==> src/rtl/ring_pos_monitor_if.sv <==
// rtl/ring_pos_monitor_if.sv - ring bus and monitor result signals
// Ports (grouped):
//   i_step     advance strobe shared with the ring shifter
//   i_ring     registered ring shifter output
//   i_clr_err  clear fault and resync
//   o_pos, o_pos_valid, o_lap_cnt, o_lap_tick, o_err, o_err_code  monitor results
// Modports: master drives the ring side, slave is the monitor.
interface ring_pos_monitor_if #(
    parameter int WIDTH = 4,
    parameter int LAP_W = 8
);
    localparam int POS_W = $clog2(WIDTH);

    logic             i_step;
    logic [WIDTH-1:0] i_ring;
    logic             i_clr_err;
    logic [POS_W-1:0] o_pos;
    logic             o_pos_valid;
    logic [LAP_W-1:0] o_lap_cnt;
    logic             o_lap_tick;
    logic             o_err;
    logic [1:0]       o_err_code;

    modport master (
        output i_step, i_ring, i_clr_err,
        input  o_pos, o_pos_valid, o_lap_cnt, o_lap_tick, o_err, o_err_code
    );

    modport slave (
        input  i_step, i_ring, i_clr_err,
        output o_pos, o_pos_valid, o_lap_cnt, o_lap_tick, o_err, o_err_code
    );
endinterface

==> src/rtl/ring_pos_monitor.sv <==
// rtl/ring_pos_monitor.sv - one-hot ring position decoder, lap counter and fault checker
// Ports:
//   clk  system clock
//   rst  synchronous active-high reset
//   bus  ring_pos_monitor_if.slave: step/ring/clear in, position/lap/fault out
// All outputs are registered.
module ring_pos_monitor #(
    parameter int WIDTH = 4,
    parameter int LAP_W = 8
) (
    input  logic                 clk,
    input  logic                 rst,
    ring_pos_monitor_if.slave    bus
);
    localparam int POS_W = $clog2(WIDTH);
    localparam logic [WIDTH-1:0] ONE = WIDTH'(1);

    typedef enum logic [1:0] {SYNC, TRACK, FAULT} state_t;

    state_t           state_q, state_d;
    logic             step_d_q;
    logic [WIDTH-1:0] ref_q, ref_d;
    logic [POS_W-1:0] pos_q, pos_d;
    logic             valid_q, valid_d;
    logic [LAP_W-1:0] lap_q, lap_d;
    logic             tick_q, tick_d;
    logic             err_q, err_d;
    logic [1:0]       code_q, code_d;

    logic             ring_one_hot;
    logic [POS_W-1:0] ring_idx;
    logic [WIDTH-1:0] ref_rot;
    logic [1:0]       cause;

    always_comb begin
        ring_one_hot = (bus.i_ring != '0) && ((bus.i_ring & (bus.i_ring - ONE)) == '0);
        ring_idx = '0;
        for (int i = 0; i < WIDTH; i++) begin
            if (bus.i_ring[i]) begin
                ring_idx = POS_W'(i);
            end
        end
        // What the shifter must present one cycle after a step.
        ref_rot = {ref_q[0], ref_q[WIDTH-1:1]};
    end

    always_comb begin
        state_d = state_q;
        ref_d   = ref_q;
        pos_d   = pos_q;
        valid_d = valid_q;
        lap_d   = lap_q;
        tick_d  = 1'b0;
        err_d   = err_q;
        code_d  = code_q;
        cause   = 2'b00;

        if (bus.i_clr_err) begin
            // Clear wins over anything detected this cycle; the sample is dropped.
            state_d = SYNC;
            err_d   = 1'b0;
            code_d  = 2'b00;
            valid_d = 1'b0;
        end else begin
            case (state_q)
                SYNC: begin
                    if (ring_one_hot) begin
                        ref_d   = bus.i_ring;
                        pos_d   = ring_idx;
                        valid_d = 1'b1;
                        state_d = TRACK;
                    end
                end
                TRACK: begin
                    if (!ring_one_hot) begin
                        cause = 2'b01;
                    end else if (step_d_q) begin
                        if (bus.i_ring == ref_rot) begin
                            ref_d = bus.i_ring;
                            // Power-of-two width: plain subtraction wraps mod WIDTH.
                            pos_d = pos_q - POS_W'(1);
                            if (pos_q == POS_W'(1)) begin
                                lap_d  = lap_q + LAP_W'(1);
                                tick_d = 1'b1;
                            end
                        end else begin
                            cause = 2'b10;
                        end
                    end else if (bus.i_ring != ref_q) begin
                        cause = 2'b11;
                    end
                    if (cause != 2'b00) begin
                        state_d = FAULT;
                        err_d   = 1'b1;
                        code_d  = cause;
                        valid_d = 1'b0;
                    end
                end
                FAULT: begin
                    // Sticky: first cause is kept until clear or reset.
                end
                default: state_d = SYNC;
            endcase
        end
    end

    always_ff @(posedge clk) begin
        if (rst) begin
            state_q  <= SYNC;
            step_d_q <= 1'b0;
            ref_q    <= '0;
            pos_q    <= '0;
            valid_q  <= 1'b0;
            lap_q    <= '0;
            tick_q   <= 1'b0;
            err_q    <= 1'b0;
            code_q   <= 2'b00;
        end else begin
            state_q  <= state_d;
            step_d_q <= bus.i_step;
            ref_q    <= ref_d;
            pos_q    <= pos_d;
            valid_q  <= valid_d;
            lap_q    <= lap_d;
            tick_q   <= tick_d;
            err_q    <= err_d;
            code_q   <= code_d;
        end
    end

    assign bus.o_pos       = pos_q;
    assign bus.o_pos_valid = valid_q;
    assign bus.o_lap_cnt   = lap_q;
    assign bus.o_lap_tick  = tick_q;
    assign bus.o_err       = err_q;
    assign bus.o_err_code  = code_q;
endmodule
==> src/flat_wrapper.sv <==
// flat-port wrapper written by rule: the top's interface ports become plain ports
module ring_pos_monitor_flat 
#(
    parameter int WIDTH = 4,
    parameter int LAP_W = 8
)
  (clk, rst, bus_i_step, bus_i_ring, bus_i_clr_err, bus_o_pos, bus_o_pos_valid, bus_o_lap_cnt, bus_o_lap_tick, bus_o_err, bus_o_err_code);
  ring_pos_monitor_if #(.WIDTH(WIDTH), .LAP_W(LAP_W)) bus_i ();
  input  logic clk;
  input  logic rst;
  input wire logic [$bits(bus_i.i_step)-1:0] bus_i_step;
  input wire logic [$bits(bus_i.i_ring)-1:0] bus_i_ring;
  input wire logic [$bits(bus_i.i_clr_err)-1:0] bus_i_clr_err;
  output wire logic [$bits(bus_i.o_pos)-1:0] bus_o_pos;
  output wire logic [$bits(bus_i.o_pos_valid)-1:0] bus_o_pos_valid;
  output wire logic [$bits(bus_i.o_lap_cnt)-1:0] bus_o_lap_cnt;
  output wire logic [$bits(bus_i.o_lap_tick)-1:0] bus_o_lap_tick;
  output wire logic [$bits(bus_i.o_err)-1:0] bus_o_err;
  output wire logic [$bits(bus_i.o_err_code)-1:0] bus_o_err_code;
  assign bus_i.i_step = bus_i_step;
  assign bus_i.i_ring = bus_i_ring;
  assign bus_i.i_clr_err = bus_i_clr_err;
  assign bus_o_pos = bus_i.o_pos;
  assign bus_o_pos_valid = bus_i.o_pos_valid;
  assign bus_o_lap_cnt = bus_i.o_lap_cnt;
  assign bus_o_lap_tick = bus_i.o_lap_tick;
  assign bus_o_err = bus_i.o_err;
  assign bus_o_err_code = bus_i.o_err_code;
  ring_pos_monitor #(.WIDTH(WIDTH), .LAP_W(LAP_W)) u_core (.clk(clk), .rst(rst), .bus(bus_i));
endmodule
==> config.mk <==
export PLATFORM = asap7
export DESIGN_NAME = ring_pos_monitor_flat
export DESIGN_NICKNAME = d
export VERILOG_FILES = /design/src/rtl/ring_pos_monitor_if.sv /design/src/rtl/ring_pos_monitor.sv /design/src/flat_wrapper.sv
export SDC_FILE = /design/constraint.sdc
export NUM_CORES = 1
export LEC_CHECK = 0
export BUFFER_PORTS_ARGS = -buffer_cell BUFx2_ASAP7_75t_R
export CAP_MARGIN = 20
export CORE_MARGIN = 1
export CORE_UTILIZATION = 55
export CORNER = TC
export DETAILED_ROUTE_END_ITERATION = 7
export HOLD_SLACK_MARGIN = 15.0
export PLACE_DENSITY = 0.83
export SLEW_MARGIN = 10
export SYNTH_ARGS = -nofsm -noshare
export SYNTH_HDL_FRONTEND = slang
export SYNTH_SLANG_ARGS = --single-unit
==> constraint.sdc <==
# times in ps, capacitances in fF
create_clock -name clk -period 800 [get_ports clk]
set_input_delay 160 -clock clk [delete_from_list [all_inputs] [get_ports clk]]
set_output_delay 160 -clock clk [all_outputs]
set_load 2 [all_outputs]
==> flow_summary.toml, run 1 <==
[finish]
syn_to_final_growth_pct = 12.2
n_antenna_cell = 0
drive_gt1_share_pct = 42.7
layout_commonest_cell = "INVx1"
final_area_sq_um = 22.6
fillers = 187
final_nets = 187
most-common-layout-cells = "INVx1 (26), BUFx2 (25), DFFHQNx1 (22)"

[sta]
fin_ws_ps = 435
hold_violations = 0
period_needed_ps = 365
relSlewSlack_pct = 64.9
finalCritPeriodShare_pct = 45.6
worst_pin_slew_ps = 112
setup_viol = 0
fin_setup_tns_ps = 0
rsz0062_at_grt = "false"
slew_viol_final = 0
finClkSkew_ps = 6.59
fmax_mhz = 2740

[worst_setup_path]
worstSetupPathType = "primary input to register"
reg2reg_depth = 5
ff2ff_setup_slack_ps = 515
rr_startpoint = "u_core.ref_q[1]$_SDFFE_PP0P_"
cp-startpoint = "bus_i_ring[2]"
critPathMaxFanout = 8
worst_setup_path_end_kind = "register"
worst_ep_required_time_ps = 839
cp.arrival_ps = 404
startpoint_type = "primary input"
rr_endpoint = "u_core.bus.o_lap_cnt[5]$_SDFFE_PP0P_"
endpoint = "u_core.ref_q[1]$_SDFFE_PP0P_"

[clock_network]
clkTransAtPathRegs_ps = 38
root_buffer = "BUFx2"
clock_latency_ps = 51
postCtsSetupBuffers = 0
post_cts_resize_count = 0
ctsHoldBuffers = 0
cts_tree = "done"
htreeDepth = 1
clock-sinks = 22
clock_path_buffers = 2
cts_buffers = 3

[logic_synthesis]
syn_nets = 167
yosysTopAreaCellShare_pct = 31.9
ys_warn_count = 1
synth-seq-cells = 22
synth_area_sq_um = 20.1
synthDistinctLibCells = 29
ys_seq_area_share_pct = 31.9
synth_area_leader_cell = "DFFHQNx1"
synth_area_leaders = "DFFHQNx1 (32%), OA21x2 (6.6%), OA211x2 (6.4%)"
synth_area_per_cell_sq_um = 0.127
syn_inst = 159

[grt]
overflow = 0
grt_pass1_vias = 1458
globalRouteTotalUtil_pct = 7.29
grt_pass1_wl_microns = 625
grt_start_max_net_pins = 17

[die]
die_area_sq_um = 64.8
die_w_microns = 8.05
core_sq_um = 35.6
initial_core_util_pct = 56.5
die_y_microns = 8.05
rows = 22
num_io_pins = 23

[placed_design]
pre_cts_ws_ps = 378
dpl_cell_area_sq_um = 22.3
gp_congestion = 0.486
dp_hpwl_microns = 295
port_buffers = 22

[power_and_ir_drop]
vdd_ir_drop_max_v = 0.000876
power_density_nw_per_um2 = 2750
leakage_nw = 19.8

[drt]
detail_route.wl_per_cell_microns = 1.67
top_layer_used = "M5"
vias = 1519
m2Wirelength_microns = 129
drt_iter0_markers = 75
wirelength_microns = 370
wl_m3_microns = 192
drc_errors = 0
vias_per_cell = 6.84
wl_m4_microns = 34
ant_nets = 0
drtPass1Iterations = 2

[job]
cap_violations = 0

[run_status]
outcome = "finished clean"

[worst_hold_path]
hold_path.class = "register to register"
[critical path, stage by stage]
cell,delay [ps]
BUFx2,28
XNOR2x1,29
AOI211x1,50
OA211x2,63
NAND2x1,34
OA211x2,36
[kinds of logic after synthesis]
family | after synthesis | synth area share, %
simple gates | 48 | 22.8
compound gates | 43 | 25.6
buf+inv | 33 | 9.28
flops | 22 | 31.9
xor+xnor | 13 | 10.4
[stage by stage]
step / cells / total power [mW] / util (%) / hold slack (ps)
6_report: 222 / 0.0620 / 63.4 / 66.0
3_3_place_gp: 218 / 0.0482 / 62.6 / 67.8
3_5_place_dp: 218 / 0.0485 / 62.6 / 67.9
5_1_grt: 222 / 0.0636 / 63.4 / 69.3
2_1_floorplan: 159 / 0.0469 / - / 72.6
4_1_cts: 222 / 0.0619 / 63.4 / 66.5
[synthesized netlist by cell type]
cell / n
INVx1: 26
DFFHQNx1: 22
OA21x2: 13
OA211x2: 11
AO21x1: 8
XOR2x2: 8
AND2x2: 7
OR3x1: 7
AND3x1: 6
AND5x1: 6
NOR2x1: 6
AND4x1: 5
BUFx2: 4
XNOR2x2: 4
BUFx6f: 3
NAND2x1: 3
OR2x2: 3
OR4x1: 3
AO32x1: 2
OA31x2: 2
OAI22x1: 2
AO31x2: 1
AOI211x1: 1
AOI21x1: 1
NOR3x1: 1
OA221x2: 1
OAI21x1: 1
OR5x1: 1
XNOR2x1: 1
[state kept, by name, summed over array words and instances, names as in the netlist]
signal / cells
u_core.bus.o_lap_cnt: 8
u_core.ref_q: 4
u_core.bus.o_err_code: 2
u_core.bus.o_pos: 2
u_core.state_q: 2
u_core.bus.o_err: 1
u_core.bus.o_lap_tick: 1
u_core.bus.o_pos_valid: 1
u_core.step_d_q: 1
[metal layers]
metal / track usage (%) / up-vias
M7: 0 / -
M6: 0 / 0
M5: 2.38 / 0
M4: 2.01 / 17
M3: 16.0 / 92
M2: 14.8 / 813
M1: - / 597
[report_power, final]
group | total (mW) | leakage, nW | switching (mW) | internal (mW)
combinational | 0.0125 | 14.6 | 0.00609 | 0.00636
clock | 0.0149 | 0.281 | 0.0105 | 0.00443
sequential | 0.0346 | 4.85 | 0.00106 | 0.0335
total | 0.0620 | 19.8 | 0.0176 | 0.0443
[worst min path at each step]
stage | start | to | slack [ps] | cells after the start
after CTS | u_core.bus.o_err$_SDFFE_PP0P_ | u_core.bus.o_err$_SDFFE_PP0P_ | 66 | 2
after global routing | u_core.bus.o_err$_SDFFE_PP0P_ | u_core.bus.o_err$_SDFFE_PP0P_ | 69 | 2
after floorplan | u_core.bus.o_lap_cnt[7]$_SDFFE_PP0P_ | u_core.bus.o_lap_cnt[7]$_SDFFE_PP0P_ | 73 | 2
after global placement | u_core.bus.o_err$_SDFFE_PP0P_ | u_core.bus.o_err$_SDFFE_PP0P_ | 68 | 2
after detailed placement | u_core.bus.o_err$_SDFFE_PP0P_ | u_core.bus.o_err$_SDFFE_PP0P_ | 68 | 2
final | u_core.bus.o_err$_SDFFE_PP0P_ | u_core.bus.o_err$_SDFFE_PP0P_ | 66 | 2
[area by class of cell]
type / instances / area, sq um / share of cell area (%)
Timing Repair Buffer: 22 / 1.60 / 7.11
Clock inverter: 1 / 0.0729 / 0.323
Clock buffer: 3 / 0.219 / 0.969
Sequential cell: 22 / 6.42 / 28.4
Tap cell: 44 / 1.28 / 5.68
Multi-Input combinational cell: 104 / 11.8 / 52.5
Inverter: 26 / 1.14 / 5.04
No activity file was read; power rests on OpenSTA's default activity.
==> run 2, diff against run 1 <==
- CORE_UTILIZATION: 55 -> 51
- PLACE_DENSITY: 0.83 -> 0.81
- clock period: 800 -> 309 ps (I/O delays scaled with it)
==> flow_summary.toml, run 2 (synthesis gave the netlist of run 1 again) <==
[placed_design]
gp_congestion = 0.487
dpl_cell_area_sq_um = 22.6
port_buffers = 22
dp_hpwl_microns = 297
pre_cts_ws_ps = 11.1

[sta]
fin_setup_tns_ps = 0
finClkSkew_ps = 4.86
slew_viol_final = 0
worst_pin_slew_ps = 59.8
finalCritPeriodShare_pct = 90.4
period_needed_ps = 279
fin_ws_ps = 29.8
fmax_mhz = 3580
rsz0062_at_grt = "false"
relSlewSlack_pct = 81.3
hold_violations = 0
setup_viol = 0

[die]
core_sq_um = 36.9
die_y_microns = 8.28
rows = 22
die_w_microns = 8.28
initial_core_util_pct = 54.5
die_area_sq_um = 68.6
num_io_pins = 23

[drt]
detail_route.wl_per_cell_microns = 1.63
ant_nets = 0
drt_iter0_markers = 16
wl_m3_microns = 183
vias_per_cell = 6.58
wl_m4_microns = 31
vias = 1480
drc_errors = 0
wirelength_microns = 366
m2Wirelength_microns = 138
drtPass1Iterations = 2

[finish]
drive_gt1_share_pct = 43.6
n_antenna_cell = 0
layout_commonest_cell = "INVx1"
most-common-layout-cells = "INVx1 (26), BUFx2 (25), DFFHQNx1 (22)"
largest_reg_flops = 8
syn_to_final_growth_pct = 13.6
utilization_pct = 61.9
final_nets = 191
final_area_sq_um = 22.8

[power_and_ir_drop]
leakage_nw = 20.3
p_seq_share_pct = 56.9
total_power_uw = 157
combPwrFrac_pct = 21.2
power_density_nw_per_um2 = 6880
p_sw_share_pct = 27.2
p_int_uw = 114
clock_power_share_pct = 21.9
vdd_ir_drop_max_v = 0.00241
p_switching_uw = 42.7

[clock_network]
clock-sinks = 22
htreeDepth = 1
root_buffer = "BUFx2"
clkTransAtPathRegs_ps = 37
ctsHoldBuffers = 0
postCtsSetupBuffers = 0
clock_latency_ps = 48
cts_tree = "done"
clock_path_buffers = 2
post_cts_resize_count = 0
cts_buffers = 3

[worst_setup_path]
startpoint_type = "register"
critical_path.max_stage_delay_ps = 75
crit_top_cell = "OR4x1"
worst_setup_path_end_kind = "register"
worstSetupPathType = "register to register"
cp_slowest_cell = "DFFHQNx1"
critPathMaxFanout = 4
worst_ep_required_time_ps = 355
path_cells = "XNOR2x2, OR4x1, OR5x1, OR4x1, AO21x1"
cp.arrival_ps = 326

[grt]
grt_pass1_vias = 1408
overflow = 0
grt_pass1_wl_microns = 604
grt_start_max_net_pins = 12
globalRouteTotalUtil_pct = 6.92

[job]
cap_violations = 0

[run_status]
outcome = "finished clean"

[worst_hold_path]
hold_path.class = "primary input to register"
==> run 2: worst max-delay path: cells and delay by family (launching register included) <==
kind            cells  cell delay (ps)
flops               1               75
xor+xnor            1               43
compound gates      1               24
simple gates        3              134
==> run 2: cell type report <==
cell class | instances | area [sq um]
clock buffer | 3 | 0.219
inverter | 26 | 1.14
fill | 186 | 14.0
sequential | 22 | 6.42
timing repair buffer | 26 | 1.95
multi-input combinational | 104 | 11.8
tap | 44 | 1.28
==> run 2: per-layer routing <==
layer	vias to the layer above	track usage, %	share of wire [%]
M1	604	-	-
M3	76	14.7	50
M7	-	0	0
M4	16	2.32	8.5
M5	0	2.68	3.3
M2	784	13.9	38
M6	0	0	0
==> run 2: per-stage QoR <==
step                      hold WS, ps  std cells
after floorplan                  67.8        159
after global placement           67.9        222
after detailed placement         68.4        222
after CTS                        26.6        225
after global routing             23.9        225
final                            27.6        225
==> run 2: power groups by stage <==
| stage | registers [mW] | logic [mW] | clock network [mW] |
|---|---|---|---|
| final | 0.0895 | 0.0333 | 0.0344 |
| after CTS | 0.0895 | 0.0333 | 0.0349 |
| after detailed placement | 0.0934 | 0.0332 | 0 |
| after global placement | 0.0933 | 0.0328 | 0 |
| after global routing | 0.0897 | 0.0346 | 0.0372 |
| after floorplan | 0.0929 | 0.0285 | 0 |
==> run 2: path summary, 6_finish.rpt <==
kind              slack [ps]  cells past startpoint                                   end                          start
setup / recovery          30                      5  u_core.bus.o_lap_cnt[7]$_SDFFE_PP0P_   u_core.ref_q[0]$_SDFFE_PP0P_
hold / removal            28                      2            u_core.step_d_q$_SDFF_PP0_                     bus_i_step
setup reg to reg          30                      5  u_core.bus.o_lap_cnt[7]$_SDFFE_PP0P_   u_core.ref_q[0]$_SDFFE_PP0P_
hold reg to reg           67                      2         u_core.bus.o_err$_SDFFE_PP0P_  u_core.bus.o_err$_SDFFE_PP0P_
==> run 3, diff against run 2 <==
- ABC_AREA: default -> 1
- CORE_ASPECT_RATIO: default -> 0.9
- CORE_UTILIZATION: 51 -> 52
- PLACE_DENSITY: 0.81 -> 0.82
- SKIP_CTS_REPAIR_TIMING: default -> 1
==> flow_summary.toml, run 3 <==
[grt]
overflow = 0
grt_pass1_wl_microns = 563
grt_start_max_net_pins = 13
globalRouteTotalUtil_pct = 6.07
grt_pass1_vias = 1346

[logic_synthesis]
ys_seq_area_share_pct = 29.9
synth_area_leaders = "DFFHQNx1 (30%), OAI21x1 (8.7%), NOR2x1 (8.6%)"
synthDistinctLibCells = 23
ys_warn_count = 1
synth-seq-cells = 22
post-synth-top-count-cell = "INVx1"
synth_area_per_cell_sq_um = 0.129
ys_top_cells_by_count = "INVx1 (25), DFFHQNx1 (22), NOR2x1 (21)"
async_flop_share_pct = 0
yosysTopAreaCellShare_pct = 29.9
synth_area_sq_um = 21.5
synthFlopType = "DFFHQNx1"
synth_area_leader_cell = "DFFHQNx1"
syn_nets = 174
syn_inst = 166

[die]
core_sq_um = 39.8
initial_core_util_pct = 54.0
die_y_microns = 8.10
num_io_pins = 23
die_w_microns = 8.77
rows = 22
die_area_sq_um = 71.0

[drt]
vias = 1303
m2Wirelength_microns = 117
detail_route.wl_per_cell_microns = 1.35
drt_iter0_markers = 8
wirelength_microns = 315
wl_m4_microns = 24
ant_nets = 0
drc_errors = 0
vias_per_cell = 5.57
wl_m3_microns = 161
drtPass1Iterations = 2

[clock_network]
clock_path_buffers = 2
clock_latency_ps = 49
root_buffer = "BUFx2"
cts_buffers = 3
cts_tree = "done"
clkTransAtPathRegs_ps = 40
htreeDepth = 1
clock-sinks = 22

[placed_design]
port_buffers = 22
pre_cts_ws_ps = 12.1
dp_hpwl_microns = 268
gp_congestion = 0.482

[worst_setup_path]
crit_top_cell = "NOR2x1"
critPathTopFamily = "simple AND/OR/NAND/NOR gates"
cp-startpoint = "u_core.state_q[1]$_SDFFE_PP0P_"
crit_buf_inv = 2
rr_startpoint = "u_core.state_q[1]$_SDFFE_PP0P_"
critical_path.max_stage_delay_ps = 68
worstSetupPathType = "register to register"
cp.arrival_ps = 313
worst_ep_required_time_ps = 350
path_cells = "INVx1, NOR2x1, AND3x1, INVx1, NOR3x1, NOR2x1, NOR2x1"
worst_setup_path_end_kind = "register"
critPathMaxFanout = 7
startpoint_type = "register"
ff2ff_setup_slack_ps = 37
cp_slowest_cell = "DFFHQNx1"

[run_status]
outcome = "finished clean"

[sta]
fin_ws_ps = 36.9
finalCritPeriodShare_pct = 88.1
finClkSkew_ps = 4.35
period_needed_ps = 272
rsz0062_at_grt = "false"
slew_viol_final = 0
fin_setup_tns_ps = 0
hold_violations = 0
worst_pin_slew_ps = 72.9
relSlewSlack_pct = 77.2
fmax_mhz = 3670
setup_viol = 0

[finish]
drive_gt1_share_pct = 31.6
final_nets = 199
largest_reg_flops = 8
most-common-layout-cells = "INVx1 (25), BUFx2 (25), DFFHQNx1 (22)"
utilization_pct = 61.3
n_antenna_cell = 0
syn_to_final_growth_pct = 13.4

[job]
cap_violations = 0

[power_and_ir_drop]
power_density_nw_per_um2 = 7170
total_power_uw = 175
vdd_ir_drop_max_v = 0.00238
leakage_nw = 20.0

[worst_hold_path]
hold_path.class = "primary input to register"
hold_start = "bus_i_step"
## run 3: changes by cell type after synthesis, sizes merged, moves of 4 or more
cell | before | now
AOI21 | 1 | 14
OA211 | 11 | 0
OR3 | 7 | 3
AND4 | 5 | 0
AND3 | 6 | 2
OAI21 | 1 | 16
NAND3 | 0 | 7
NOR2 | 6 | 26
NAND2 | 3 | 10
OA21 | 13 | 0
AND5 | 6 | 0
## run 3: power by group
group	switching, mW	internal (mW)	leakage, nW
Combinational	0.0227	0.0191	14.8
Sequential	0.00284	0.0872	4.85
Clock	0.0271	0.0160	0.341
## run 3: metrics by stage
stage                     cell area [sq um]  hold WS, ps  std cells
after floorplan                        21.5         51.4        166
after global placement                 24.0         52.7        230
after detailed placement               24.0         54.0        230
after CTS                              24.4         24.1        234
after global routing                   24.4         21.6        234
final                                  24.4         24.6        234
## run 3: worst paths after layout
check                                               end  cells after the start
setup / recovery   u_core.bus.o_lap_cnt[0]$_SDFFE_PP0P_                      7
hold / removal               u_core.step_d_q$_SDFF_PP0_                      2
setup reg to reg   u_core.bus.o_lap_cnt[0]$_SDFFE_PP0P_                      7
hold reg to reg   u_core.bus.o_err_code[1]$_SDFFE_PP0P_                      1
## run 3: cells by family (layout without fill, tap and decap cells)
group / Yosys count / after routing / synth area share [%]
XOR/XNOR: 13 / 13 / 9.71
AND/OR/NAND/NOR: 60 / 60 / 31.5
buffers and inverters: 33 / 57 / 9.10
AO/OA/AOI/OAI: 38 / 38 / 19.8
flip-flops: 22 / 22 / 29.9
## run 3: metal layers
layer,global-route usage [%],share of wire (%),up-vias
M7,0,0,-
M6,0,0,0
M5,1.63,3.5,0
M4,2.60,7.6,15
M3,13.4,51,46
M2,11.7,37,676
M1,-,-,566
## run 3: cell type report
class,count,area [sq um]
fillers,215,15.4
repair buffers,26,2.01
multi-input cells,111,13.1
well taps,44,1.28
flip-flops and latches,22,6.42
inverters,27,1.21
clock buffers,4,0.335
